$ cat config.mk
export PLATFORM = asap7
export DESIGN_NAME = pipeline_stall_ctrl
export DESIGN_NICKNAME = d
export VERILOG_FILES = /design/src/rtl/pipeline_stall_ctrl.sv
export SDC_FILE = /design/constraint.sdc
export NUM_CORES = 1
export LEC_CHECK = 0
export BUFFER_PORTS_ARGS = -buffer_cell BUFx4_ASAP7_75t_R
export CAP_MARGIN = 10
export CORE_AREA = 1.2 1.2 6.5 11.8
export CORNER = WC
export CTS_CLUSTER_DIAMETER = 30
export CTS_CLUSTER_SIZE = 24
export DETAILED_ROUTE_END_ITERATION = 12
export DIE_AREA = 0 0 7.7 13
export PLACE_DENSITY_LB_ADDON = 0.12
export SLEW_MARGIN = 20
export SYNTH_ARGS = -nofsm -noshare
export SYNTH_HDL_FRONTEND = slang
export SYNTH_SLANG_ARGS = --single-unit
$ cat constraint.sdc
# times in ps, capacitances in fF
create_clock -name clk -period 420 [get_ports clk]
set_clock_uncertainty 15 [all_clocks]
set_input_delay 21 -clock clk [delete_from_list [all_inputs] [get_ports clk]]
set_output_delay 21 -clock clk [all_outputs]
set_load 3 [all_outputs]
$ cat src/rtl/pipeline_stall_ctrl.sv
// pipeline_stall_ctrl
//   Stall/flush sequencer for the 5-stage pipeline. Merges the ID-stage
//   hazard flag, the EXE-stage branch decision and the MEM-stage memory
//   handshake into freeze/flush controls. A two-state FSM holds the whole
//   pipeline while a data-memory access is outstanding. Two saturating
//   counters record stall cycles and branch flushes.
//
// Ports
//   clk, rst        : clock, synchronous active-high reset
//   hazard          : ID-stage RAW hazard
//   branch_taken    : EXE-stage branch resolved taken
//   mem_req         : MEM-stage instruction needs data memory
//   mem_ready       : single-cycle pulse, memory access complete
//   cnt_clr         : synchronous clear of both counters
//   mem_start       : one-cycle pulse launching a memory access
//   freeze_if       : hold PC and IF/ID
//   freeze_all      : hold PC and every pipeline register
//   flush_if_id     : bubble into IF/ID
//   flush_id_exe    : bubble into ID/EXE
//   mem_busy        : FSM is waiting on memory (registered)
//   stall_cnt       : cycles with any freeze asserted (saturating)
//   flush_cnt       : branch flushes (saturating)
module pipeline_stall_ctrl #(
  parameter int CNT_W = 16
) (
  input  logic             clk,
  input  logic             rst,
  input  logic             hazard,
  input  logic             branch_taken,
  input  logic             mem_req,
  input  logic             mem_ready,
  input  logic             cnt_clr,
  output logic             mem_start,
  output logic             freeze_if,
  output logic             freeze_all,
  output logic             flush_if_id,
  output logic             flush_id_exe,
  output logic             mem_busy,
  output logic [CNT_W-1:0] stall_cnt,
  output logic [CNT_W-1:0] flush_cnt
);

  typedef enum logic {
    RUN      = 1'b0,
    MEM_WAIT = 1'b1
  } state_e;

  state_e           state_q, state_d;
  logic [CNT_W-1:0] stall_cnt_q, stall_cnt_d;
  logic [CNT_W-1:0] flush_cnt_q, flush_cnt_d;

  function automatic logic [CNT_W-1:0] sat_inc(input logic [CNT_W-1:0] v);
    if (&v) return v;
    else    return v + 1'b1;
  endfunction

  // Next state and combinational controls
  always_comb begin
    state_d      = state_q;
    mem_start    = 1'b0;
    freeze_if    = 1'b0;
    freeze_all   = 1'b0;
    flush_if_id  = 1'b0;
    flush_id_exe = 1'b0;
    if (!rst) begin
      unique case (state_q)
        RUN: begin
          // Memory access wins; hazard/branch re-resolve after the release.
          if (mem_req) begin
            mem_start  = 1'b1;
            freeze_all = 1'b1;
            state_d    = MEM_WAIT;
          end else if (branch_taken) begin
            flush_if_id  = 1'b1;
            flush_id_exe = 1'b1;
          end else if (hazard) begin
            freeze_if    = 1'b1;
            flush_id_exe = 1'b1;
          end
        end
        MEM_WAIT: begin
          // Release on the ready cycle so the pipeline advances on that edge.
          if (mem_ready) state_d = RUN;
          else           freeze_all = 1'b1;
        end
        default: state_d = RUN;
      endcase
    end
  end

  always_comb begin
    stall_cnt_d = stall_cnt_q;
    flush_cnt_d = flush_cnt_q;
    if (cnt_clr) begin
      stall_cnt_d = '0;
      flush_cnt_d = '0;
    end else begin
      if (freeze_if || freeze_all) stall_cnt_d = sat_inc(stall_cnt_q);
      if (flush_if_id)             flush_cnt_d = sat_inc(flush_cnt_q);
    end
  end

  // State and counter registers
  always_ff @(posedge clk) begin
    if (rst) begin
      state_q     <= RUN;
      stall_cnt_q <= '0;
      flush_cnt_q <= '0;
    end else begin
      state_q     <= state_d;
      stall_cnt_q <= stall_cnt_d;
      flush_cnt_q <= flush_cnt_d;
    end
  end

  assign mem_busy  = (state_q == MEM_WAIT);
  assign stall_cnt = stall_cnt_q;
  assign flush_cnt = flush_cnt_q;

endmodule

======== Yosys cells after proc, flatten, opt, wreduce, memory -nomap -nowiden ========
Cells that the tools add are included.
storage, ports and cells
  register bits after elaboration ......... 33
  input port bits ......................... 7
  output and inout port bits .............. 38
  word-level logic and storage cells ...... 33
operators by class
  $add $sub $neg .......................... 2
  muxes and demuxes ....................... 19
  bitwise operators ....................... 3
  reduce and logical (&&, ||, !) cells .... 6
operators by type and width
  cell                   number
  $add 16x1->16 const B  2
  $reduce_and 16->1      2
  $mux 1                 18
  $reduce_and 2->1       2
  $not 1->1              3
  $pmux 1 s2             1
  $reduce_or 2->1        1
  $logic_or 1x1->1       1

======== Depth between registers and ports, before layout ========
Gate-level depths: netlist (run 1).
  word-level depth ........................ 7
  gate-level depth with buffers ........... 7
  depth with buffers taken out ............ 5

======== Least setup slack after synthesis (run 1) ========
OpenSTA, ideal clock, no wires.
  kind .................................... reg-to-reg
  from .................................... reg stall_cnt_q[2] (netlist: stall_cnt[2])
  to ...................................... reg stall_cnt_q[5] (netlist: stall_cnt[5])
  library setup time ...................... 7.9 ps
  arrival time ............................ 412.6 ps
  data required time ...................... 397.1 ps
  slack ................................... -15.5 ps
  stages on the path, launching flop included .. 8
  path buffers ............................ 2
  clock period less this slack ............ 435.5 ps
  cells stage by stage .................... DFFHQNx1 OR4x2 NOR2x2 AOI221x1 BUFx6f AO21x1 OA211x2 BUFx6f
on the way
  longest elaborated chain between the ends .. 3
  elaborated cells on any way between the ends .. 4
  classes of those cells .................. 1 x add/sub; 1 x bitwise; 2 x reduce/logical
RTL lines
  item                                                                   line  text
  start, declared                                                        49    logic [CNT_W-1:0] stall_cnt_q, stall_cnt_d;
  start signal, assigned                                                 111   stall_cnt_q <= stall_cnt_d;
  parallel branches: the longest is 3 deep, another holds $add 16x1->16  -
Parallel ways; which one is timed is not known.
A chain may end at the register's enable or synchronous reset.

======== Worst setup path in the final report (run 1) ========
  from .................................... reg flush_cnt_q[9] (netlist: flush_cnt[9])
  to ...................................... reg flush_cnt_q[4] (netlist: flush_cnt[4])
on the way
  longest elaborated chain between the ends .. 3
RTL lines
  item                        line  text
  start, declared             50    logic [CNT_W-1:0] flush_cnt_q, flush_cnt_d;
  start signal, assigned      112   flush_cnt_q <= flush_cnt_d;
  $reduce_and 16->1           53    if (&v) return v;
  $not 1->1 (no line)         -
  $reduce_and 2->1 (no line)  -
No other way between the ends.

==> impl_metrics.json, run 1 <==
{
  "ant_nets": 0,
  "hold_depth": 4,
  "r2r_cells": 5,
  "yosys.area_share.simple_pct": 29.4,
  "die_area_um2": 100,
  "synth_ff_type": "DFFHQNx1",
  "leakagePower_nw": 545,
  "timing.final.max_slew_violations": 0,
  "nets": 295,
  "synth_compound_area_share_pct": 16.9,
  "diodes": 0,
  "netlist_instances": 205,
  "synth_area_leaders": "DFFHQNx1, INVx1, AND3x1",
  "rr_endpoint": "flush_cnt[4]",
  "hold_end": "stall_cnt[7]",
  "synth_comb_area_leader": "simple AND/OR/NAND/NOR gates",
  "grt_pass1_vias": 2172,
  "synth_common_cells": "INVx1, DFFHQNx1, AND3x1, AO21x1, AND2x2",
  "fmax_ghz": 2.39,
  "grt_setup_unrepaired": "true",
  "fp.dieW_um": 7.70,
  "drv_cap": 0,
  "route.detailed.drc": 0,
  "cts_max_level": 2,
  "cts_tree": "built",
  "end_kind": "register",
  "async_reset_ff_share_pct": 0,
  "rows": 38,
  "syn_nets": 212,
  "via_per_inst": 5.68,
  "gp_congestion": 0.508,
  "worstSetupStartpoint": "flush_cnt[9]",
  "clock-root-buffer": "BUFx2",
  "setup_viol": 0,
  "pin_count": 45,
  "area_growth_pct": 37.9,
  "port_buffers": 44,
  "post_drt_wl_per_cell_um": 1.59,
  "drtIter0Drc": 11,
  "grtUsageTotal_pct": 7.40,
  "reg2reg_slack_ps": 2,
  "layout-drive-gt1-share_pct": 49.5,
  "critical_path_class": "reg2reg",
  "synth_area_um2": 25.8,
  "finalCritPeriodShare_pct": 99.5,
  "synth_top_area_share_pct": 37.3,
  "die_y_um": 13,
  "coreArea_um2": 53.7,
  "stdcell_count": 365,
  "hold_slack_ps": 10.3,
  "min_from": "cnt_clr",
  "final_core_util_pct": 66.1,
  "num_vias": 2074,
  "setup_tns_ps": 0,
  "clockBufferDepth": 2,
  "synth_xor_area_share_pct": 4.98,
  "cp-start-kind": "register",
  "hpwl_um": 470,
  "synth-seq-cells": 33,
  "yosysWarningCount": 1,
  "grt_start_max_net_pins": 16,
  "synth_fa_ha_area_share_pct": 0,
  "seq_area_frac_synth_pct": 37.3,
  "wl_m2_um": 171,
  "tightest_slew_ps": 129,
  "place_inst": 351,
  "status": "finished clean",
  "dr.pass1.iters": 2,
  "hold_violations": 0,
  "avgSynthCellArea_um2": 0.126,
  "hp-class": "in2reg",
  "clock-sinks": 33,
  "r2r_start": "flush_cnt[9]",
  "powerDensity_nw_per_um2": 3840,
  "grt_pass1_wl_um": 934,
  "vdd_drop_max_mv": 2.38,
  "worstPathMaxFanout": 8,
  "clock_latency_ps": 79,
  "m4_length_um": 37,
  "start_util_pct": 48.0,
  "worstPathArrival_ps": 462,
  "routed-wl-m3_um": 340,
  "grt.overflow.total": 0,
  "relSlewSlack_pct": 59.6,
  "clk_pin_slew_worst_paths_ps": 51,
  "power_mw": 0.136,
  "crit_required_ps": 464,
  "synth.most_common_cell": "INVx1",
  "yosysUniqueCellTypes": 31,
  "routed_wl_um": 579,
  "cts_buffers": 5,
  "yosysTopAreaCell": "DFFHQNx1",
  "period_minus_slack_ps": 418
}
## sequential cells by signal, indices dropped and copies added, names as in the netlist
name and cells:
flush_cnt 16, mem_busy 1, stall_cnt 16
## cells by family (layout without fill, tap and decap cells)
| kind of cell | Yosys count | in the layout |
|---|---|---|
| xor+xnor | 8 | 8 |
| compound gates | 36 | 36 |
| flops | 33 | 33 |
| buf+inv | 50 | 134 |
| simple gates | 78 | 78 |
## placed cells by master, fill, tap and decap left out, types with 3 or more instances in the layout
cell and count:
OR3x1 9, AO21x1 14, OR4x1 10, AND3x1 16, AND2x2 12, AND4x2 3
OAI21x1 3, NAND3x1 3, DFFHQNx1 33, OR2x2 5, BUFx4 44, NOR2x1 7
OR4x2 4, OA211x2 6, AOI21x1 4, AOI221x1 3, INVx1 36, XNOR2x2 8
BUFx2 47
## where the power goes
group / leakage (nW) / internal, mW / total (mW) / switching [mW]
sequential: 83.1 / 0.0731 / 0.0735 / 0.000339
combinational: 449 / 0.00608 / 0.0135 / 0.00695
clock: 12.7 / 0.0240 / 0.0494 / 0.0253
## routing by layer
metal | global-route usage [%] | part of all wire, % | vias up
M2 | 10.5 | 30 | 1107
M7 | 0 | 0 | -
M3 | 18.5 | 59 | 77
M1 | - | - | 856
M4 | 2.87 | 6.4 | 34
M6 | 0 | 0 | 0
M5 | 3.41 | 5.2 | 0
## through the flow
| step | setup slack [ps] | area, um2 |
|---|---|---|
| 5_1_grt | -2.72 | 35.5 |
| 3_5_place_dp | -1.39 | 34.2 |
| 6_report | 1.98 | 35.5 |
| 3_3_place_gp | 0.977 | 34.2 |
| 2_1_floorplan | -13.5 | 25.8 |
| 4_1_cts | 2.43 | 35.4 |
## critical path, stage by stage (launching register included)
cell and delay [ps]:
DFFHQNx1 89, OR5x1 83, OR4x2 93, AND4x2 46, XNOR2x2 43, AND2x2 27
## repair_timing
item,in CTS,in global routing
hold buffers,5,0
setup buffers,0,1
setup endpoints to repair,9,12
endpoints found under the hold margin,6,0
gates resized for setup,2,3
pin swaps,0,7
## final cells by class
| class | count | area, um2 |
|---|---|---|
| flip-flops and latches | 33 | 9.62 |
| clock buffers | 8 | 0.802 |
| repair buffers | 90 | 8.02 |
| multi-input cells | 122 | 13.3 |
| fillers | 316 | 18.2 |
| inverters | 36 | 1.57 |
| well taps | 76 | 2.22 |
## worst max path at each step
stage,depth (start not counted),end
2_1_floorplan,7,flush_cnt[5]
3_3_place_gp,5,flush_cnt[10]
3_5_place_dp,5,flush_cnt[10]
4_1_cts,5,flush_cnt[10]
5_1_grt,5,flush_cnt[8]
6_report,5,flush_cnt[4]
(Power assumes the default switching activity.)
==> run 2: changes to the inputs <==
--- a/config.mk
+++ b/config.mk
@@ -14,6 +14,7 @@
 export DETAILED_ROUTE_END_ITERATION = 12
 export DIE_AREA = 0 0 7.7 13
 export PLACE_DENSITY_LB_ADDON = 0.12
+export REMOVE_ABC_BUFFERS = 1
 export SLEW_MARGIN = 20
 export SYNTH_ARGS = -nofsm -noshare
 export SYNTH_HDL_FRONTEND = slang
==> run 2 against run 1 <==
Effect of this change: first-iteration DRC count increased by 73%; final cell count increased by 1.6%; design area increased by 2.3%; via count increased by 1.4%; wire length decreased by 3.8%; highest routed layer unchanged; critical path depth unchanged; clock power increased by 41%; largest power group unchanged; non-clock buffer count increased by 6.
==> impl_metrics.json, run 2 (same netlist as run 1, synthesis figures left out) <==
{
  "rows": 38,
  "die_area_um2": 100,
  "power_mw": 0.157,
  "gp_congestion": 0.490,
  "r2r_start": "flush_cnt[12]",
  "multi_input_area_um2": 13.3,
  "routed-wl-m3_um": 329,
  "vdd_drop_max_mv": 3.86,
  "die_y_um": 13,
  "grt.overflow.total": 0,
  "area_growth_pct": 41.1,
  "hold_violations": 0,
  "status": "finished clean",
  "fmax_ghz": 2.40,
  "post_drt_wl_per_cell_um": 1.50,
  "final_cell_mix": "BUFx2, BUFx4, INVx1",
  "crit_required_ps": 464,
  "end_kind": "register",
  "clock-root-buffer": "BUFx2",
  "clk_pin_slew_worst_paths_ps": 52,
  "clockBufferDepth": 2,
  "fp.dieW_um": 7.70,
  "wl_m2_um": 169,
  "drtIter0Drc": 19,
  "via_per_inst": 5.67,
  "final_core_util_pct": 67.7,
  "final.fill_count": 333,
  "dr.pass1.iters": 2,
  "route.detailed.drc": 0,
  "grt_setup_unrepaired": "true",
  "grt_pass1_vias": 2124,
  "worstPathMaxFanout": 8,
  "period_minus_slack_ps": 417,
  "leakagePower_nw": 563,
  "pin_count": 45,
  "top_layer_used": "M5",
  "port_buffers": 44,
  "hpwl_um": 454,
  "num_vias": 2103,
  "grt_start_max_net_pins": 16,
  "clock-sinks": 33,
  "clock_latency_ps": 77,
  "start_util_pct": 48.0,
  "hp-class": "in2reg",
  "tightest_slew_ps": 119,
  "finalCritPeriodShare_pct": 99.3,
  "min_from": "mem_req",
  "cp-start-kind": "register",
  "cts_buffers": 5,
  "diodes": 0,
  "mostFrequentLayoutCell": "BUFx2",
  "worstSetupStartpoint": "flush_cnt[12]",
  "routed_wl_um": 557,
  "setup_viol": 0,
  "reg2reg_slack_ps": 3,
  "relSlewSlack_pct": 62.8,
  "layout-drive-gt1-share_pct": 50.2,
  "drv_cap": 0,
  "grt_pass1_wl_um": 925,
  "register_area_um2": 9.62,
  "coreArea_um2": 53.7,
  "timing.final.max_slew_violations": 0,
  "critical_path_class": "reg2reg",
  "worstPathArrival_ps": 461,
  "cts_max_level": 2,
  "grtUsageTotal_pct": 7.15,
  "nets": 301,
  "ant_nets": 0,
  "cts_tree": "built",
  "m4_length_um": 32,
  "powerDensity_nw_per_um2": 4320
}
==> run 2: cell types whose count changed in the layout (fill, tap and decap cells not counted), sizes merged <==
| cell | previous run | this run |
|---|---|---|
| BUF | 98 | 104 |
==> run 2: routing by layer <==
layer / track usage [%] / up-vias
M1: - / 868
M2: 11.8 / 1119
M3: 17.5 / 86
M4: 1.96 / 30
M5: 2.78 / 0
M6: 0 / 0
M7: 0 / -
==> run 2: final timing paths <==
| check | to | cells after the start |
|---|---|---|
| setup / recovery | flush_cnt[14] | 5 |
| hold / removal | mem_busy | 4 |
| setup reg to reg | flush_cnt[14] | 5 |
| hold reg to reg | stall_cnt[15] | 1 |
==> run 2: critical path, cell delays in order (launching register included) <==
cell and delay, ps:
DFFHQNx1 88, OR5x1 81, OR4x2 94, AND5x1 51, XNOR2x2 42, AND2x2 28
==> run 2: area by class of cell <==
class / instances / area share [%]
Sequential cell: 33 / 26.5
Multi-Input combinational cell: 122 / 36.6
Clock buffer: 8 / 3.33
Tap cell: 76 / 6.09
Timing Repair Buffer: 96 / 23.2
Inverter: 36 / 4.33
==> run 2: through the flow <==
stage	instances	setup TNS [ps]	cell area, um2	hold slack [ps]	setup slack [ps]
2_1_floorplan	191	-191	24.4	38.6	-21.3
3_3_place_gp	355	-5.43	34.5	72.7	-3.45
3_5_place_dp	355	-13.8	34.5	72.7	-5.57
4_1_cts	368	0	36.1	7.51	0.222
5_1_grt	371	-40.3	36.4	9.92	-9.29
6_report	371	0	36.4	7.92	2.85
==> run 2: power by group <==
part	switching [mW]	internal, mW	total, mW
combinational	0.00704	0.00643	0.0139
sequential	0.000239	0.0731	0.0734
clock	0.0261	0.0437	0.0699
==> run 2: repair_timing <==
| item | 4_1_cts | 5_1_grt |
|---|---|---|
| hold buffers | 5 | 0 |
| setup buffers | 0 | 3 |
| gates resized for setup | 3 | 1 |
| hold endpoints to repair | 5 | 0 |
| setup endpoints to repair | 9 | 9 |
| pin swaps | 2 | 4 |
==> run 3: changes to the inputs <==
--- a/config.mk
+++ b/config.mk
@@ -5,14 +5,15 @@
 export SDC_FILE = /design/constraint.sdc
 export NUM_CORES = 1
 export LEC_CHECK = 0
+export ABC_AREA = 1
 export BUFFER_PORTS_ARGS = -buffer_cell BUFx4_ASAP7_75t_R
 export CAP_MARGIN = 10
-export CORE_AREA = 1.2 1.2 6.5 11.8
+export CORE_AREA = 1.2 1.2 7.1 13
 export CORNER = WC
 export CTS_CLUSTER_DIAMETER = 30
 export CTS_CLUSTER_SIZE = 24
 export DETAILED_ROUTE_END_ITERATION = 12
-export DIE_AREA = 0 0 7.7 13
+export DIE_AREA = 0 0 8.3 14.2
 export PLACE_DENSITY_LB_ADDON = 0.12
 export REMOVE_ABC_BUFFERS = 1
 export SLEW_MARGIN = 20
==> run 3 against run 2 <==
Effect of this change: maximum frequency increased by 5.0%; synthesized area rose by 33%; register-to-register slack better by 25 ps; count of clock-buffer cells in the layout decreased by 1; core utilization decreased by 3.7 points; global-route usage up 0.55 points; die area grew 18%; worst setup slack improved by 20 ps; sequential share of layout area decreased by 4.3 points; sequential power rose by 2%; worst hold slack worse by 5.4 ps; first-iteration DRC count fell by 26%; critical path type is now reg2out; critical endpoint is now flush_id_exe; highest routed layer unchanged.
==> impl_metrics.json, run 3 <==
{
  "grt_start_max_net_pins": 20,
  "synth_area_um2": 34.3,
  "power_mw": 0.146,
  "post_drt_wl_per_cell_um": 1.50,
  "final_cell_mix": "NAND2x1, NOR2x1, BUFx4",
  "coreArea_um2": 67.7,
  "yosys.area_share.simple_pct": 40.5,
  "async_reset_ff_share_pct": 0,
  "clock-sinks": 33,
  "finalCritPeriodShare_pct": 94.6,
  "synth_fa_ha_area_share_pct": 0,
  "grtUsageTotal_pct": 7.70,
  "power.share.clock_pct": 33.3,
  "synth_common_cells": "NAND2x1, NOR2x1, INVx1, AOI21x1, DFFHQNx1",
  "status": "finished clean",
  "nets": 374,
  "p_switching_mw": 0.0402,
  "start_util_pct": 50.7,
  "hp-class": "in2reg",
  "grt_busiest_layer": "M3",
  "p_int_mw": 0.106,
  "setup_viol": 0,
  "grt_pass1_vias": 2560,
  "area_growth_pct": 26.3,
  "setup_slack_ps": 22.8,
  "grt.overflow.total": 0,
  "worstPathArrival_ps": 361,
  "die_area_um2": 118,
  "seq_area_frac_synth_pct": 28.0,
  "die_y_um": 14.2,
  "vdd_drop_max_mv": 2.83,
  "fmax_ghz": 2.52,
  "route.detailed.drc": 0,
  "clockBufferDepth": 2,
  "mostFrequentLayoutCell": "NAND2x1",
  "netlist_instances": 299,
  "period_minus_slack_ps": 397,
  "end_kind": "primary output",
  "synth_comb_area_leader": "simple AND/OR/NAND/NOR gates",
  "clock-root-buffer": "BUFx4",
  "setup_tns_ps": 0,
  "crit_required_ps": 384,
  "power_switching_share_pct": 27.4,
  "pwr-share-comb_pct": 15.4,
  "synth-seq-cells": 33,
  "clock_latency_ps": 81,
  "grt_pass1_wl_um": 1120,
  "hpwl_um": 570,
  "clk_pin_slew_worst_paths_ps": 33,
  "synth_xor_area_share_pct": 4.67,
  "drv_cap": 0,
  "synth_area_leaders": "DFFHQNx1, NAND2x1, NOR2x1",
  "relSlewSlack_pct": 56.2,
  "cts_tree": "built",
  "cts_max_level": 2,
  "dp_slack_ps": 14.6,
  "fp.dieW_um": 8.30,
  "port_buffers": 44,
  "gp_congestion": 0.473,
  "pin_count": 45,
  "layout-drive-gt1-share_pct": 29.1,
  "gr-usage-m3_pct": 20.0,
  "powerDensity_nw_per_um2": 3380,
  "cp-start-kind": "register",
  "num_vias": 2434,
  "gr-usage-m4_pct": 2.12,
  "tightest_slew_ps": 140,
  "critical_path_class": "reg2out",
  "yosysUniqueCellTypes": 23,
  "timing.final.max_slew_violations": 0,
  "rows": 43,
  "m2_usage_pct": 11.0,
  "placed_cell_area_um2": 42.0,
  "leakagePower_nw": 569,
  "final_core_util_pct": 64.0,
  "ant_nets": 0,
  "yosysWarningCount": 1,
  "postLayoutCellArea_um2": 43.3,
  "cts_buffers": 5,
  "yosysTopAreaCell": "DFFHQNx1",
  "grt_setup_unrepaired": "false",
  "via_per_inst": 5.36,
  "worstPathMaxFanout": 7,
  "hold_violations": 0,
  "synth_top_area_share_pct": 28.0,
  "p_seq_share_pct": 51.3,
  "synth_compound_area_share_pct": 19.0,
  "synth.most_common_cell": "NAND2x1",
  "routed_wl_um": 681,
  "drtIter0Drc": 14,
  "synth_ff_type": "DFFHQNx1",
  "dr.pass1.iters": 2,
  "diodes": 0,
  "avgSynthCellArea_um2": 0.115
}
[run 3: changes by cell type in the layout (fill, tap and decap cells not counted), sizes merged, moves of 6 or more]
cell   change
OR4       -14
NOR2      +54
BUF       -30
OR3        -9
XNOR2      -8
OA211      -6
AOI21     +31
AND3      -12
INV       +10
AO21       -8
XOR2      +10
NAND2     +62
OAI21     +12
[run 3: cell type report]
type,count,area (um2)
fillers,415,24.4
multi-input cells,215,22.1
flip-flops and latches,33,9.62
repair buffers,67,6.30
well taps,86,2.51
clock inverters,1,0.0729
clock buffers,7,0.700
inverters,45,2.04
[run 3: kinds of logic after synthesis]
| family | count (synthesis) |
|---|---|
| xor+xnor | 10 |
| simple gates | 148 |
| buf+inv | 51 |
| flops | 33 |
| compound gates | 57 |
[run 3: what timing repair did]
item,4_1_cts,5_1_grt
endpoints found under the hold margin,1,0
setup endpoints to repair,0,3
setup buffers,0,5
hold buffers,1,0
resized for setup,0,1
[run 3: layer usage]
layer	vias to the layer above	wire length, um
M7	-	0
M4	34	26
M2	1274	191
M1	1049	-
M5	0	33
M3	77	429
M6	0	0
[run 3: worst paths after layout]
kind,startpoint,cells past startpoint,to,slack [ps]
min reg2reg,flush_cnt[15],1,flush_cnt[15],75
max,mem_busy,5,flush_id_exe,23
min,rst,4,mem_busy,3
max reg2reg,flush_cnt[0],7,flush_cnt[1],28
[run 3: critical path, stage by stage (launching register included)]
cell      delay (ps)
DFFHQNx1         101
INVx3             29
NOR3x2            28
AND2x4            42
AO21x1            35
BUFx4             44
[run 3: through the flow]
stage,hold slack [ps],std cells
4_1_cts,0.727,449
3_3_place_gp,73.5,440
5_1_grt,3.42,454
2_1_floorplan,51.2,293
3_5_place_dp,74.1,440
6_report,2.54,454
[run 3: power by group through the flow]
stage / clock [mW] / sequential [mW] / combinational (mW)
3_5_place_dp: 0 / 0.0780 / 0.0211
5_1_grt: 0.0520 / 0.0751 / 0.0236
4_1_cts: 0.0496 / 0.0751 / 0.0212
6_report: 0.0488 / 0.0751 / 0.0226
2_1_floorplan: 0 / 0.0781 / 0.0142
3_3_place_gp: 0 / 0.0780 / 0.0211
